[src/rtl/fetch_unit_if.sv]
`default_nettype none
// ============================================================================
//  Module   : fetch_unit_if
//  Brief    : Fetch-side bundle: instruction-memory address/data, redirect
//             request, and the {pc, instr} valid/ready channel toward decode.
//  Revision : 1.0 - initial release
// ============================================================================
interface fetch_unit_if #(
  parameter int PC_WIDTH = 16
);
  logic [PC_WIDTH-1:0] imem_pc;
  logic [31:0]         imem_instr;
  logic                redirect_valid;
  logic [PC_WIDTH-1:0] redirect_pc;
  logic                instr_valid;
  logic [31:0]         instr;
  logic [PC_WIDTH-1:0] instr_pc;
  logic                instr_ready;

  // Fetch unit side
  modport master (
    output imem_pc,
    input  imem_instr,
    input  redirect_valid,
    input  redirect_pc,
    output instr_valid,
    output instr,
    output instr_pc,
    input  instr_ready
  );

  // Memory / decode / branch-resolution side
  modport slave (
    input  imem_pc,
    output imem_instr,
    output redirect_valid,
    output redirect_pc,
    input  instr_valid,
    input  instr,
    input  instr_pc,
    output instr_ready
  );
endinterface
`default_nettype wire

[src/rtl/fetch_unit.sv]
`default_nettype none
// ============================================================================
//  Module   : fetch_unit
//  Brief    : Owns the PC, fetches from a combinational instruction memory and
//             buffers {pc, instr} pairs in a small circular FIFO for decode.
//             Redirects flush the buffer and restart fetch at the new PC.
//  Revision : 1.0 - initial release
// ============================================================================
module fetch_unit #(
  parameter int                  PC_WIDTH = 16,
  parameter logic [PC_WIDTH-1:0] RESET_PC = 16'h0000,
  parameter int                  DEPTH    = 2
) (
  input  wire logic     clk,
  input  wire logic     rst_n,
  fetch_unit_if.master  bus
);

  localparam int                  c_PTR_W    = $clog2(DEPTH);
  localparam int                  c_CNT_W    = c_PTR_W + 1;
  localparam logic [c_CNT_W-1:0]  c_FULL_CNT = c_CNT_W'(DEPTH);
  localparam logic [c_PTR_W-1:0]  c_PTR_ONE  = c_PTR_W'(1);
  localparam logic [PC_WIDTH-1:0] c_PC_STEP  = PC_WIDTH'(4);
  localparam logic [PC_WIDTH-1:0] c_PC_ALIGN = ~PC_WIDTH'(3);

  logic [PC_WIDTH-1:0] r_pc;
  logic [c_PTR_W-1:0]  r_rd_ptr;
  logic [c_PTR_W-1:0]  r_wr_ptr;
  logic [c_CNT_W-1:0]  r_count;
  logic [31:0]         r_mem_instr [DEPTH];
  logic [PC_WIDTH-1:0] r_mem_pc    [DEPTH];

  logic                w_full;
  logic                w_empty;
  logic                w_deq;
  logic                w_fetch_ok;
  logic                w_push;
  logic [PC_WIDTH-1:0] w_redirect_pc;

  // Handshake terms; a redirect suppresses the push of the stale word
  always_comb begin
    w_full        = (r_count == c_FULL_CNT);
    w_empty       = (r_count == '0);
    w_deq         = !w_empty && bus.instr_ready;
    w_fetch_ok    = !w_full || w_deq;
    w_push        = w_fetch_ok && !bus.redirect_valid;
    w_redirect_pc = bus.redirect_pc & c_PC_ALIGN;
  end

  // PC, pointers and occupancy; redirect flushes and has top priority
  always_ff @(posedge clk or negedge rst_n) begin
    if (!rst_n) begin
      r_pc     <= RESET_PC;
      r_rd_ptr <= '0;
      r_wr_ptr <= '0;
      r_count  <= '0;
    end else if (bus.redirect_valid) begin
      r_pc     <= w_redirect_pc;
      r_rd_ptr <= '0;
      r_wr_ptr <= '0;
      r_count  <= '0;
    end else begin
      if (w_push) begin
        r_pc     <= r_pc + c_PC_STEP;
        r_wr_ptr <= r_wr_ptr + c_PTR_ONE;
      end
      if (w_deq) begin
        r_rd_ptr <= r_rd_ptr + c_PTR_ONE;
      end
      r_count <= r_count + c_CNT_W'(w_push) - c_CNT_W'(w_deq);
    end
  end

  // Buffer storage; contents are only meaningful under the count, so no reset
  always_ff @(posedge clk) begin
    if (w_push) begin
      r_mem_instr[r_wr_ptr] <= bus.imem_instr;
      r_mem_pc[r_wr_ptr]    <= r_pc;
    end
  end

  // Head entry presented combinationally; zeros when the buffer is empty
  always_comb begin
    bus.imem_pc     = r_pc;
    bus.instr_valid = !w_empty;
    bus.instr       = w_empty ? 32'h0 : r_mem_instr[r_rd_ptr];
    bus.instr_pc    = w_empty ? '0 : r_mem_pc[r_rd_ptr];
  end

endmodule
`default_nettype wire

[src/flat_wrapper.sv]
// flat-port wrapper written by rule: the top's interface ports become plain ports
module fetch_unit_flat 
#(
  parameter int                  PC_WIDTH = 16,
  parameter logic [PC_WIDTH-1:0] RESET_PC = 16'h0000,
  parameter int                  DEPTH    = 2
)
  (clk, rst_n, bus_imem_pc, bus_imem_instr, bus_redirect_valid, bus_redirect_pc, bus_instr_valid, bus_instr, bus_instr_pc, bus_instr_ready);
  fetch_unit_if #(.PC_WIDTH(PC_WIDTH)) bus_i ();
  input  wire logic clk;
  input  wire logic rst_n;
  output wire logic [$bits(bus_i.imem_pc)-1:0] bus_imem_pc;
  input wire logic [$bits(bus_i.imem_instr)-1:0] bus_imem_instr;
  input wire logic [$bits(bus_i.redirect_valid)-1:0] bus_redirect_valid;
  input wire logic [$bits(bus_i.redirect_pc)-1:0] bus_redirect_pc;
  output wire logic [$bits(bus_i.instr_valid)-1:0] bus_instr_valid;
  output wire logic [$bits(bus_i.instr)-1:0] bus_instr;
  output wire logic [$bits(bus_i.instr_pc)-1:0] bus_instr_pc;
  input wire logic [$bits(bus_i.instr_ready)-1:0] bus_instr_ready;
  assign bus_imem_pc = bus_i.imem_pc;
  assign bus_i.imem_instr = bus_imem_instr;
  assign bus_i.redirect_valid = bus_redirect_valid;
  assign bus_i.redirect_pc = bus_redirect_pc;
  assign bus_instr_valid = bus_i.instr_valid;
  assign bus_instr = bus_i.instr;
  assign bus_instr_pc = bus_i.instr_pc;
  assign bus_i.instr_ready = bus_instr_ready;
  fetch_unit #(.PC_WIDTH(PC_WIDTH), .RESET_PC(RESET_PC), .DEPTH(DEPTH)) u_core (.clk(clk), .rst_n(rst_n), .bus(bus_i));
endmodule
[config.mk]
export PLATFORM = ihp-sg13g2
export DESIGN_NAME = fetch_unit_flat
export DESIGN_NICKNAME = d
export VERILOG_FILES = /design/src/rtl/fetch_unit_if.sv /design/src/rtl/fetch_unit.sv /design/src/flat_wrapper.sv
export SDC_FILE = /design/constraint.sdc
export NUM_CORES = 1
export LEC_CHECK = 0
export ABC_CLOCK_PERIOD_IN_PS = 2850
export BUFFER_PORTS_ARGS = -buffer_cell sg13g2_buf_2
export CELL_PAD_IN_SITES_DETAIL_PLACEMENT = 0
export CELL_PAD_IN_SITES_GLOBAL_PLACEMENT = 1
export CORE_MARGIN = 30
export CORE_UTILIZATION = 49
export DETAILED_ROUTE_END_ITERATION = 10
export PLACE_DENSITY_LB_ADDON = 0.05
export SLEW_MARGIN = 20
export SYNTH_ARGS = -nofsm -noshare
export SYNTH_HDL_FRONTEND = slang
export SYNTH_SLANG_ARGS = --single-unit
export TNS_END_PERCENT = 100
[constraint.sdc]
create_clock -name clk -period 2.85 [get_ports clk]
set_clock_uncertainty 0.05 [all_clocks]
set_input_delay 0.57 -clock clk [delete_from_list [all_inputs] [get_ports clk]]
set_output_delay 0.57 -clock clk [all_outputs]
set_load 0.005 [all_outputs]
# After elaboration in Yosys (flattened, before gate mapping)

Memory sizes are Yosys's and may differ from the RTL's.
Cells that the tools add are included.

Flip-flop bits (word level): 20
Word-level logic and storage cells: 32
Memories: 2
Memory bits (read-only): 0
Output and inout bits: 65
RAM bits: 96
Latch bits: 0

Reduce and logical (&&, ||, !) cells: 9
Multiplexer cells: 11
$lt $le $gt $ge: 0
Divide/modulo/power cells: 0
Equal/unequal tests: 1
Bitwise operators: 0
Shift-type cells: 0
$mul: 0
Add/sub/neg operators: 5

Memory list:

| memory             | words | bits a word | rd ports | clocked after memory_dff | wr ports | line             | RTL |
|---|---|---|---|---|---|---|---|
| u_core.r_mem_instr | 2     | 32          | 1        | 0                        | 1        | fetch_unit.sv:30 | `logic [31:0] r_mem_instr [DEPTH];` |
| u_core.r_mem_pc    | 2     | 16          | 1        | 0                        | 1        | fetch_unit.sv:31 | `logic [PC_WIDTH-1:0] r_mem_pc [DEPTH];` |

Operator list:

| kind                                           | count |
|---|---|
| 2-to-1 mux 16 bit                              | 3 |
| 2-to-1 mux 32 bit                              | 1 |
| adder 16 x 3 -> 16 bit (second input constant) | 1 |
| 2-to-1 mux 1 bit                               | 6 |
| nonzero test 2 bit                             | 2 |
| logical NOT 1 bit                              | 3 |
| adder 1 bit (second input constant)            | 2 |
| adder 2 x 1 -> 2 bit                           | 1 |
| == test 2 bit (second input constant)          | 1 |
| logical AND 1 bit                              | 2 |
| logical NOT 2 bit                              | 1 |
| 2-to-1 mux 2 bit                               | 1 |
| subtractor 2 x 1 -> 2 bit                      | 1 |
| logical OR 1 bit                               | 1 |

# Longest topological paths before layout

Gate-level depths: netlist of the first run.

Word-level depth: 8
Gate-level depth with buffers: 8
Gate-level depth less buffers: 5

# Least setup slack after synthesis of the first run

OpenSTA, ideal clock, no wires.

Path type: input to register
Start point: input port bus_instr_ready
End point: memory u_core.r_mem_pc[0][3]
Data required time: 2678 ps
Stages on the path: 6
Arrival time: 1202 ps
Buffers on the path: 3
Path slack: 1476 ps
Cell sequence: buf_2 nor2_1 nor3_2 buf_8 buf_8 mux2_1

Cells in the longest elaborated chain, start to end: 5

Ends and longest elaborated chain:

| item                                   | line               | RTL |
|---|---|---|
| start: declaration                     | flat_wrapper.sv:19 | `input wire logic [$bits(bus_i.instr_ready)-1:0] bus_instr_ready;` |
| logical AND 1 bit                      | fetch_unit.sv:44   | `w_deq = !w_empty && bus.instr_ready;` |
| logical OR 1 bit                       | fetch_unit.sv:45   | `w_fetch_ok = !w_full \|\| w_deq;` |
| logical AND 1 bit                      | fetch_unit.sv:46   | `w_push = w_fetch_ok && !bus.redirect_valid;` |
| 2-to-1 mux 1 bit                       | fetch_unit.sv:76   | `if (w_push) begin` |
| 2-to-1 mux 1 bit (implied by the code) | fetch_unit.sv:78   | `r_mem_pc[r_wr_ptr] <= r_pc;` |
| end: declaration                       | fetch_unit.sv:31   |  |

No other way between the ends.

# Worst setup path after layout of the first run

Start point: register u_core.r_count[1]
End point: output port bus_instr[13]

Cells in the longest elaborated chain, start to end: 2

Ends and longest elaborated chain:

| item                     | line               | RTL |
|---|---|---|
| start: declaration       | fetch_unit.sv:29   | `logic [c_CNT_W-1:0] r_count;` |
| start signal: assignment | fetch_unit.sv:70   | `r_count <= r_count + c_CNT_W'(w_push) - c_CNT_W'(w_deq);` |
| logical NOT 2 bit        | fetch_unit.sv:43   | `w_empty = (r_count == '0);` |
| 2-to-1 mux 32 bit        | fetch_unit.sv:86   | `bus.instr = w_empty ? 32'h0 : r_mem_instr[r_rd_ptr];` |
| end: declaration         | flat_wrapper.sv:17 | `output wire logic [$bits(bus_i.instr)-1:0] bus_instr;` |

No other way between the ends.

==> results of run 1 <==
[metal layers]
metal | share of wire | global-route usage | vias up
Metal1 | - | - | 2106
Metal2 | 0.55 | 0.156 | 1676
Metal3 | 0.45 | 0.101 | 18
Metal4 | 0.0040 | 0 | 0
Metal5 | 0 | 0 | -
[how the worst min path moves through the flow]
stage / to / slack (ns) / startpoint
after detailed placement: u_core.r_mem_instr[0][6]$_DFFE_PP_ / 0.26 / u_core.r_mem_instr[0][6]$_DFFE_PP_
after global placement: u_core.r_count[0]$_DFF_PN0_ / 0.26 / u_core.r_count[0]$_DFF_PN0_
after CTS: u_core.r_mem_pc[1][8]$_DFFE_PP_ / 0.27 / u_core.r_mem_pc[1][8]$_DFFE_PP_
final: u_core.r_mem_pc[1][8]$_DFFE_PP_ / 0.26 / u_core.r_mem_pc[1][8]$_DFFE_PP_
after floorplan: u_core.r_count[0]$_DFF_PN0_ / 0.24 / u_core.r_count[0]$_DFF_PN0_
after global routing: u_core.r_mem_instr[1][24]$_DFFE_PP_ / 0.27 / u_core.r_mem_instr[1][24]$_DFFE_PP_
[stage by stage]
stage	total power (W)	setup WS (ns)	hold slack [ns]	area, um2
after floorplan	0.00313	1.48	0.244	10600
after global placement	0.00335	0.947	0.257	11300
after detailed placement	0.00339	0.945	0.260	11300
after CTS	0.00466	0.679	0.270	12000
after global routing	0.00481	0.579	0.273	12000
final	0.00462	0.777	0.265	12000
[flip-flops by register name, indices dropped and copies added (netlist names)]
signal,flops
u_core.r_wr_ptr,1
u_core.r_count,2
u_core.bus.imem_pc,14
u_core.r_mem_pc,28
u_core.r_mem_instr,64
u_core.r_rd_ptr,1
[report_power, final]
group / internal (W) / switching, W
Clock: 0.000842 / 0.000429
Sequential: 0.00253 / 0.000141
Combinational: 0.000390 / 0.000292
[layout make-up]
class,instances,area [um2],share of cell area
clock buffer,17,749,0.0622
tie,96,697,0.0578
multi-input combinational,330,3850,0.320
inverter,4,23.6,0.00196
timing repair buffer,154,1320,0.110
sequential,110,5390,0.447
clock inverter,2,10.9,0.000904
[synth_stat cells]
library cell and n:
inv_2 1, nor3_2 1, or3_1 1, or2_1 2
nand2b_2 1, nand3b_1 2, xnor2_1 5, tiehi 1
xor2_1 3, tielo 1, nand3_1 10, mux2_1 86
mux2_2 6, and3_1 1, nand2_1 64, dfrbpq_1 110
and4_1 1, buf_4 5, buf_2 3, buf_8 8
a21oi_1 47, buf_16 4, buf_1 26, nor2b_1 10
nand2b_1 48, nand4_1 5, and2_1 2, inv_1 3
nor4_1 1, nor2_1 5, a22oi_1 1, o21ai_1 19
or4_1 9
[placed cells by master, fill, tap and decap left out, drive strengths merged]
cell | Yosys | routed
buf | 46 | 171
dfrbpq | 110 | 110
tiehi | 1 | 92
mux2 | 92 | 92
nand2 | 64 | 64
nand2b | 49 | 49
a21oi | 47 | 47
o21ai | 19 | 19
nor2b | 10 | 10
nand3 | 10 | 10
or4 | 9 | 9
inv | 4 | 6
nor2 | 5 | 5
xnor2 | 5 | 5
nand4 | 5 | 5
tielo | 1 | 4
xor2 | 3 | 3
or2 | 2 | 2
nand3b | 2 | 2
and2 | 2 | 2
nor3 | 1 | 1
and3 | 1 | 1
or3 | 1 | 1
nor4 | 1 | 1
a22oi | 1 | 1
and4 | 1 | 1
[critical path, delay by kind of cell (launching register included)]
kind | cells | cell delay [ns]
DFF | 1 | 0.20
buffers and inverters | 3 | 0.55
and+or+nand+nor | 1 | 0.33
AOI/OAI and AO/OA | 1 | 0.07
[logic make-up after synthesis]
family | count (synthesis) | synth area share
and+or+nand+nor | 163 | 0.146
AOI/OAI and AO/OA | 67 | 0.0613
buffers and inverters | 50 | 0.0687
DFF | 110 | 0.542
xor gates and xnor gates | 8 | 0.0117
other | 2 | 0.00146
muxes | 92 | 0.169
==> flow_metrics.env, run 1 <==
export IMPL_utilization=0.606
export IMPL_drv_fanout=1
export IMPL_grt_pass1_vias=4181
export IMPL_finalCritPeriodShare=0.727
export IMPL_wl_per_cell_um=27.2
export IMPL_vias=3800
export IMPL_yosysWarnings=1
export IMPL_powerDensity_mw_per_mm2=384
export IMPL_clk_pin_slew_worst_paths_ns=0.03
export IMPL_grt_max_degree=17
export IMPL_htree_levels=4
export IMPL_worst_pin_slew_ns=0.409
export IMPL_route_metal4_wl_um=78
export IMPL_nNetsFinal=765
export IMPL_crit_path_frequent_cell="buf_1"
export IMPL_yosysSeqAreaShare=0.542
export IMPL_irDropWorstVdd_v=0.00542
export IMPL_fin_setup_tns_ns=0
export IMPL_slew_headroom=0.837
export IMPL_ctsRootBufferMaster="buf_8"
export IMPL_clkSinkCount=110
export IMPL_syn_area_mm2=0.00994
export IMPL_totalWireLength_mm=19.4
export IMPL_initial_core_util=0.500
export IMPL_grt_usage=0.0627
export IMPL_stdcell_count=713
export IMPL_synth_area_leaders="dfrbpq_1 (54%), mux2_1 (16%), nand2_1 (4.7%), nand2b_1 (4.4%), a21oi_1 (4.3%)"
export IMPL_dp_hpwl_mm=15.4
export IMPL_ys_ff_latch=110
export IMPL_drive_above_1_share=0.196
export IMPL_num_rows=37
export IMPL_antenna_found_initial=0
export IMPL_rsz0062_at_grt="no"
export IMPL_clock_latency_ns=0.30
export IMPL_placement_io_buffers=110
export IMPL_setup_viol=0
export IMPL_grt_pass1_wl_mm=29.2
export IMPL_startpoint_type="register"
export IMPL_synth_cells=492
export IMPL_globalRouteOverflowTotal=0
export IMPL_fp_dieH_um=202
export IMPL_cts_resized=0
export IMPL_ff2ff_setup_slack_ns=1.27
export IMPL_worst_ep_required_time_ns=2.23
export IMPL_core_area_mm2=0.0199
export IMPL_wl_metal2_mm=10.6
export IMPL_dieArea_mm2=0.0410
export IMPL_syn_avg_cell_area_um2=20.2
export IMPL_max_cap_violations=0
export IMPL_crit_path_end="bus_instr[13]"
export IMPL_worstPathMaxFanout=7
export IMPL_slowest_stage="nor2_1"
export IMPL_numCtsBuffers=17
export IMPL_dp_cells=694
export IMPL_yosys_area_top_type="dfrbpq_1"
export IMPL_crit_chain="nor2_1 -> buf_1 -> buf_1 -> a21oi_1 -> buf_2"
export IMPL_r2r_cells=6
export IMPL_max_freq_mhz=482
export IMPL_drv_slew=0
export IMPL_antenna_left=0
export IMPL_post_cts_setup_buffers=0
export IMPL_cts_hold_buf=0
export IMPL_violations="max-fanout violations"
export IMPL_cp_startpoint="u_core.r_count[1]$_DFF_PN0_"
export IMPL_hp_class="reg2reg"
export IMPL_dr_pass1_iters=4
export IMPL_cp_end_kind="output pin"
export IMPL_insertedDiodeCount=0
export IMPL_synth_cell_types=33
export IMPL_leakagePower_nw=568
export IMPL_status="complete, but fails checks"
export IMPL_timing_rr_end="u_core.r_mem_instr[1][8]$_DFFE_PP_"
export IMPL_hold_viol=0
export IMPL_tritoncts="built"
export IMPL_gp_congestion=0.540
export IMPL_io_pins=117
export IMPL_drc=0
export IMPL_metal3_length_mm=8.71
export IMPL_holdPathStages=1
export IMPL_clock_path_buffers=2
export IMPL_syn_to_final_growth_pct=21.2
export IMPL_fillCellCount=1027
export IMPL_drt_iter0_markers=185
export IMPL_period_needed_ns=2.07
export IMPL_avgViaCountPerCell=5.33
export IMPL_synth_top_cell_area_share=0.542
export IMPL_die_w_um=202
export IMPL_tap_cell_count=0
export IMPL_arrival_ns=1.45
export IMPL_cpPeakStageDelay_ns=0.33
export IMPL_timing_rr_start="u_core.r_count[0]$_DFF_PN0_"
export IMPL_crit_type="reg2out"
No activity file was read; power rests on OpenSTA's default activity.
==> run 2, diff against run 1 <==
- ABC_CLOCK_PERIOD_IN_PS: 2850 -> 1850
- CORE_UTILIZATION: 49 -> 41
- clock period: 2.85 -> 1.85 ns (I/O delays scaled with it)
==> flow_metrics.env, run 2 (synthesis gave the netlist of run 1 again) <==
export IMPL_r2r_cells=6
export IMPL_ctsRootBufferMaster="buf_8"
export IMPL_largest_register_ffs=64
export IMPL_nNetsFinal=775
export IMPL_syn_to_final_growth_pct=22.5
export IMPL_utilization=0.507
export IMPL_power_frac_comb=0.150
export IMPL_clk_pin_slew_worst_paths_ns=0.03
export IMPL_avgViaCountPerCell=5.31
export IMPL_clock_latency_ns=0.30
export IMPL_drv_fanout=1
export IMPL_ff_latch_area_mm2=0.00539
export IMPL_hold_start="bus_redirect_pc[6]"
export IMPL_worst_pin_slew_ns=0.363
export IMPL_worst_ep_required_time_ns=1.43
export IMPL_clkSinkCount=110
export IMPL_drc=0
export IMPL_timing_rr_end="u_core.r_mem_instr[1][31]$_DFFE_PP_"
export IMPL_hold_worst_slack_ns=0.184
export IMPL_mostFrequentLayoutCell="buf_2"
export IMPL_tritoncts="built"
export IMPL_tap_cell_count=0
export IMPL_io_pins=117
export IMPL_grt_max_degree=17
export IMPL_placement_io_buffers=110
export IMPL_internal_power_w=0.00582
export IMPL_grt_pass1_vias=4188
export IMPL_startpoint_type="register"
export IMPL_crit_path_frequent_cell="buf_1"
export IMPL_htree_levels=4
export IMPL_irDropWorstVdd_v=0.00457
export IMPL_gp_congestion=0.547
export IMPL_fillCellCount=1388
export IMPL_antenna_found_initial=0
export IMPL_initial_core_util=0.414
export IMPL_max_cap_violations=0
export IMPL_slew_headroom=0.855
export IMPL_status="complete, but fails checks"
export IMPL_path_buf_inv=3
export IMPL_p_clk_frac=0.274
export IMPL_switching_power_w=0.00132
export IMPL_clock_path_buffers=2
export IMPL_violations="max-fanout violations"
export IMPL_worstPathMaxFanout=8
export IMPL_insertedDiodeCount=0
export IMPL_crit_type="reg2out"
export IMPL_hold_viol=0
export IMPL_cts_hold_buf=0
export IMPL_period_needed_ns=1.68
export IMPL_drive_above_1_share=0.205
export IMPL_layout_common_cells="buf_2 (118), dfrbpq_1 (110), tiehi (92)"
export IMPL_fin_setup_tns_ns=0
export IMPL_seqPwrFrac=0.576
export IMPL_crit_chain="buf_1 -> buf_1 -> nand2b_1 -> a21oi_1 -> buf_2"
export IMPL_vias=3841
export IMPL_netSwitchingFraction=0.185
export IMPL_timing_rr_start="u_core.r_count[0]$_DFF_PN0_"
export IMPL_multiInputGateArea_mm2=0.00386
export IMPL_powerDensity_mw_per_mm2=587
export IMPL_grt_usage=0.0566
export IMPL_cp_end_kind="output pin"
export IMPL_antenna_left=0
export IMPL_dp_hpwl_mm=15.6
export IMPL_critical_path_top_delay_family="buffers and inverters"
export IMPL_dieArea_mm2=0.0465
export IMPL_finalCritPeriodShare=0.908
export IMPL_core_area_mm2=0.0240
export IMPL_min_to="u_core.bus.imem_pc[6]$_DFFE_PN0P_"
export IMPL_drv_slew=0
export IMPL_dr_pass1_iters=4
export IMPL_drt_iter0_markers=141
export IMPL_die_w_um=216
export IMPL_max_freq_mhz=595
export IMPL_hp_class="in2reg"
export IMPL_rsz0062_at_grt="no"
export IMPL_cpPeakStageDelay_ns=0.31
export IMPL_ff2ff_setup_slack_ns=0.39
export IMPL_num_rows=41
export IMPL_leakagePower_nw=813
export IMPL_regMostFlops="u_core.r_mem_instr"
export IMPL_totalWireLength_mm=19.5
export IMPL_slowest_stage="dfrbpq_1"
export IMPL_holdPathStages=3
export IMPL_globalRouteOverflowTotal=0
export IMPL_setup_viol=0
export IMPL_numCtsBuffers=17
export IMPL_arrival_ns=1.26
export IMPL_grt_pass1_wl_mm=29.0
export IMPL_fp_dieH_um=216
export IMPL_wl_per_cell_um=27.0
[run 2: worst register-to-register path: cells and delay by family, from the launching register on]
kind                   cells  stage delay, ns
DFF                        1            0.20
and+or+nand+nor            3            0.48
muxes                      1            0.21
buffers and inverters      2            0.38
[run 2: area by class of cell]
cell class	instances	area share
Multi-Input combinational cell	330	0.317
Clock inverter	2	0.000894
Timing Repair Buffer	164	0.119
Clock buffer	17	0.0615
Inverter	4	0.00194
Sequential cell	110	0.442
Tie cell	96	0.0572
[run 2: power groups by stage]
stage	Combinational, W	Clock (W)	Sequential, W
2_1_floorplan	0.000764	0	0.00406
3_3_place_gp	0.00108	0	0.00413
3_5_place_dp	0.00110	0	0.00415
4_1_cts	0.00111	0.00200	0.00412
5_1_grt	0.00121	0.00208	0.00416
6_report	0.00107	0.00196	0.00411
[run 2: layer usage]
layer   vias to the layer above  share of wire  wire length, um  GRT usage
Metal1                     2126              -                -          -
Metal2                     1705           0.52            10200      0.133
Metal3                       10           0.48             9300     0.0968
Metal4                        0         0.0014               27          0
Metal5                        -              0                0          0
[run 2: timing repair]
item / in CTS / in global routing
endpoints found under the setup margin: 0 / 19
hold endpoints to repair: 0 / 0
setup buffers: 0 / 0
resized for setup: 0 / 1
[run 2: worst max-delay path by stage]
stage	start	endpoint	slack (ns)	depth (start not counted)
3_5_place_dp	bus_instr_ready	u_core.r_mem_instr[0][22]$_DFFE_PP_	0.28	6
2_1_floorplan	bus_instr_ready	u_core.r_mem_pc[0][3]$_DFFE_PP_	0.68	6
6_report	u_core.r_rd_ptr$_DFFE_PN0P_	bus_instr[19]	0.17	5
4_1_cts	u_core.r_count[1]$_DFF_PN0_	bus_instr[11]	0.03	4
5_1_grt	u_core.r_rd_ptr$_DFFE_PN0P_	bus_instr[28]	0.01	5
3_3_place_gp	bus_instr_ready	u_core.r_mem_instr[1][3]$_DFFE_PP_	0.29	6
[run 2: stage by stage]
| step | instance area (um2) | worst slack, ns | total power [W] | cells |
|---|---|---|---|---|
| floorplan | 10600 | 0.676 | 0.00482 | 586 |
| global placement | 11400 | 0.286 | 0.00521 | 704 |
| detailed placement | 11400 | 0.278 | 0.00525 | 704 |
| CTS | 12200 | 0.0273 | 0.00723 | 723 |
| global route | 12200 | 0.0112 | 0.00745 | 723 |
| finish | 12200 | 0.171 | 0.00714 | 723 |
==> run 3, diff against run 2 <==
- ABC_CLOCK_PERIOD_IN_PS: 1850 -> 2000
- CELL_PAD_IN_SITES_GLOBAL_PLACEMENT: 1 -> 2
- clock period: 1.85 -> 2 ns (I/O delays scaled with it)
==> flow_metrics.env, run 3 (synthesis gave the netlist of run 1 again) <==
export IMPL_crit_path_frequent_cell="buf_2"
export IMPL_hold_worst_slack_ns=0.219
export IMPL_fp_dieH_um=216
export IMPL_final_area_mm2=0.0121
export IMPL_grt_max_degree=17
export IMPL_hold_viol=0
export IMPL_use_metal2=0.144
export IMPL_cpPeakStageDelay_ns=0.21
export IMPL_setup_viol=0
export IMPL_leakagePower_nw=812
export IMPL_dpl_cell_area_mm2=0.0113
export IMPL_slew_headroom=0.848
export IMPL_fin_setup_tns_ns=0
export IMPL_metal3_usage=0.0918
export IMPL_placement_io_buffers=110
export IMPL_critical_path_top_delay_family="buffers and inverters"
export IMPL_totalWireLength_mm=19.9
export IMPL_drc=0
export IMPL_metal3_length_mm=8.74
export IMPL_rsz0062_at_grt="no"
export IMPL_io_pins=117
export IMPL_grt_pass1_wl_mm=29.5
export IMPL_netSwitchingFraction=0.188
export IMPL_core_area_mm2=0.0240
export IMPL_violations="max-fanout violations"
export IMPL_grt_pass1_vias=4140
export IMPL_dr_pass1_iters=4
export IMPL_drv_slew=0
export IMPL_tap_cell_count=0
export IMPL_period_needed_ns=1.72
export IMPL_power_w=0.00661
export IMPL_mostFrequentLayoutCell="buf_2"
export IMPL_arrival_ns=1.27
export IMPL_gp_congestion=0.548
export IMPL_worstPathMaxFanout=8
export IMPL_irDropWorstVdd_v=0.00386
export IMPL_drive_above_1_share=0.197
export IMPL_htree_levels=4
export IMPL_crit_type="reg2out"
export IMPL_internal_power_w=0.00537
export IMPL_slowest_stage="buf_1"
export IMPL_crit_chain="nor2_1 -> buf_2 -> buf_1 -> a21oi_1 -> buf_2"
export IMPL_path_buf_inv=3
export IMPL_syn_to_final_growth_pct=21.7
export IMPL_drt_iter0_markers=117
export IMPL_max_freq_mhz=582
export IMPL_max_cap_violations=0
export IMPL_powerDensity_mw_per_mm2=546
export IMPL_seqPwrFrac=0.576
export IMPL_layout_common_cells="buf_2 (115), dfrbpq_1 (110), tiehi (92)"
export IMPL_cts_resized=0
export IMPL_nNetsFinal=771
export IMPL_clk_pin_slew_worst_paths_ns=0.03
export IMPL_die_w_um=216
export IMPL_finalCritPeriodShare=0.859
export IMPL_grt_metal4_usage=0
export IMPL_worst_ep_required_time_ns=1.55
export IMPL_initial_core_util=0.414
export IMPL_avgViaCountPerCell=5.39
export IMPL_clock_path_buffers=2
export IMPL_regMostFlops="u_core.r_mem_instr"
export IMPL_wl_metal2_mm=11.1
export IMPL_startpoint_type="register"
export IMPL_worst_pin_slew_ns=0.381
export IMPL_route_metal4_wl_um=113
export IMPL_drv_fanout=1
export IMPL_grt_usage=0.0575
export IMPL_clkSinkCount=110
export IMPL_numCtsBuffers=17
export IMPL_antenna_found_initial=0
export IMPL_power_frac_comb=0.149
export IMPL_dp_hpwl_mm=15.8
export IMPL_clock_latency_ns=0.30
export IMPL_hp_class="in2reg"
export IMPL_cts_hold_buf=0
export IMPL_largest_register_ffs=64
export IMPL_globalRouteOverflowTotal=0
export IMPL_num_rows=41
export IMPL_layout_setup_ws_ns=0.283
export IMPL_insertedDiodeCount=0
export IMPL_ctsRootBufferMaster="buf_8"
export IMPL_post_cts_setup_buffers=0
export IMPL_wl_per_cell_um=27.7
export IMPL_fillCellCount=1410
export IMPL_dieArea_mm2=0.0465
export IMPL_vias=3875
export IMPL_p_clk_frac=0.275
export IMPL_grt_busiest_layer="Metal2"
export IMPL_cp_end_kind="output pin"
export IMPL_status="complete, but fails checks"
export IMPL_pre_cts_slack_ns=0.388
export IMPL_antenna_left=0
export IMPL_switching_power_w=0.00124
export IMPL_tritoncts="built"
[run 3: cell types whose count changed in the layout (fill, tap and decap cells not counted)]
cell    previous run  this run
buf_8              4         1
buf_4              0         1
buf_1             43        44
buf_2            118       115
nor2_2             1         0
nor2_1             4         5
[run 3: worst min-delay path, delay by kind of cell]
kind / cells / cell delay, ns
AOI/OAI and AO/OA: 1 / 0.04
and+or+nand+nor: 1 / 0.03
buffers and inverters: 1 / 0.06
[run 3: worst paths after layout]
| check | start | end | slack, ns | cells past startpoint |
|---|---|---|---|---|
| min | bus_redirect_pc[3] | u_core.bus.imem_pc[3]$_DFFE_PN0P_ | 0.22 | 3 |
| min in group asynchronous | rst_n | u_core.bus.imem_pc[10]$_DFFE_PN0P_ | 0.24 | 1 |
| max in group asynchronous | rst_n | u_core.bus.imem_pc[2]$_DFFE_PN0P_ | 1.35 | 2 |
| max | u_core.r_count[1]$_DFF_PN0_ | bus_instr[14] | 0.28 | 5 |
| min reg2reg | u_core.r_mem_instr[0][29]$_DFFE_PP_ | u_core.r_mem_instr[0][29]$_DFFE_PP_ | 0.27 | 1 |
| max reg2reg | u_core.r_count[0]$_DFF_PN0_ | u_core.r_mem_pc[1][13]$_DFFE_PP_ | 0.48 | 6 |
[run 3: power groups by stage]
| stage | combinational (W) | clock [W] | sequential (W) |
|---|---|---|---|
| floorplan | 0.000706 | 0 | 0.00375 |
| global placement | 0.000983 | 0 | 0.00382 |
| detailed placement | 0.00100 | 0 | 0.00383 |
| CTS | 0.00101 | 0.00186 | 0.00381 |
| global route | 0.00110 | 0.00193 | 0.00385 |
| finish | 0.000984 | 0.00182 | 0.00380 |
[run 3: layout make-up]
cell class	count	area, um2	share of cell area
Clock inverter	2	10.9	0.000900
Tie cell	96	697	0.0576
Multi-Input combinational cell	330	3850	0.318
Timing Repair Buffer	160	1380	0.114
Inverter	4	23.6	0.00195
Sequential cell	110	5390	0.445
Clock buffer	17	749	0.0619
[run 3: metal layers]
| layer | vias to the layer above | share of wire |
|---|---|---|
| Metal1 | 2110 | - |
| Metal2 | 1742 | 0.56 |
| Metal3 | 23 | 0.44 |
| Metal4 | 0 | 0.0057 |
| Metal5 | - | 0 |
[run 3: through the flow]
step / std cells / utilization
floorplan: 586 / -
global placement: 700 / 0.472
detailed placement: 700 / 0.472
CTS: 719 / 0.504
global route: 719 / 0.504
finish: 719 / 0.504
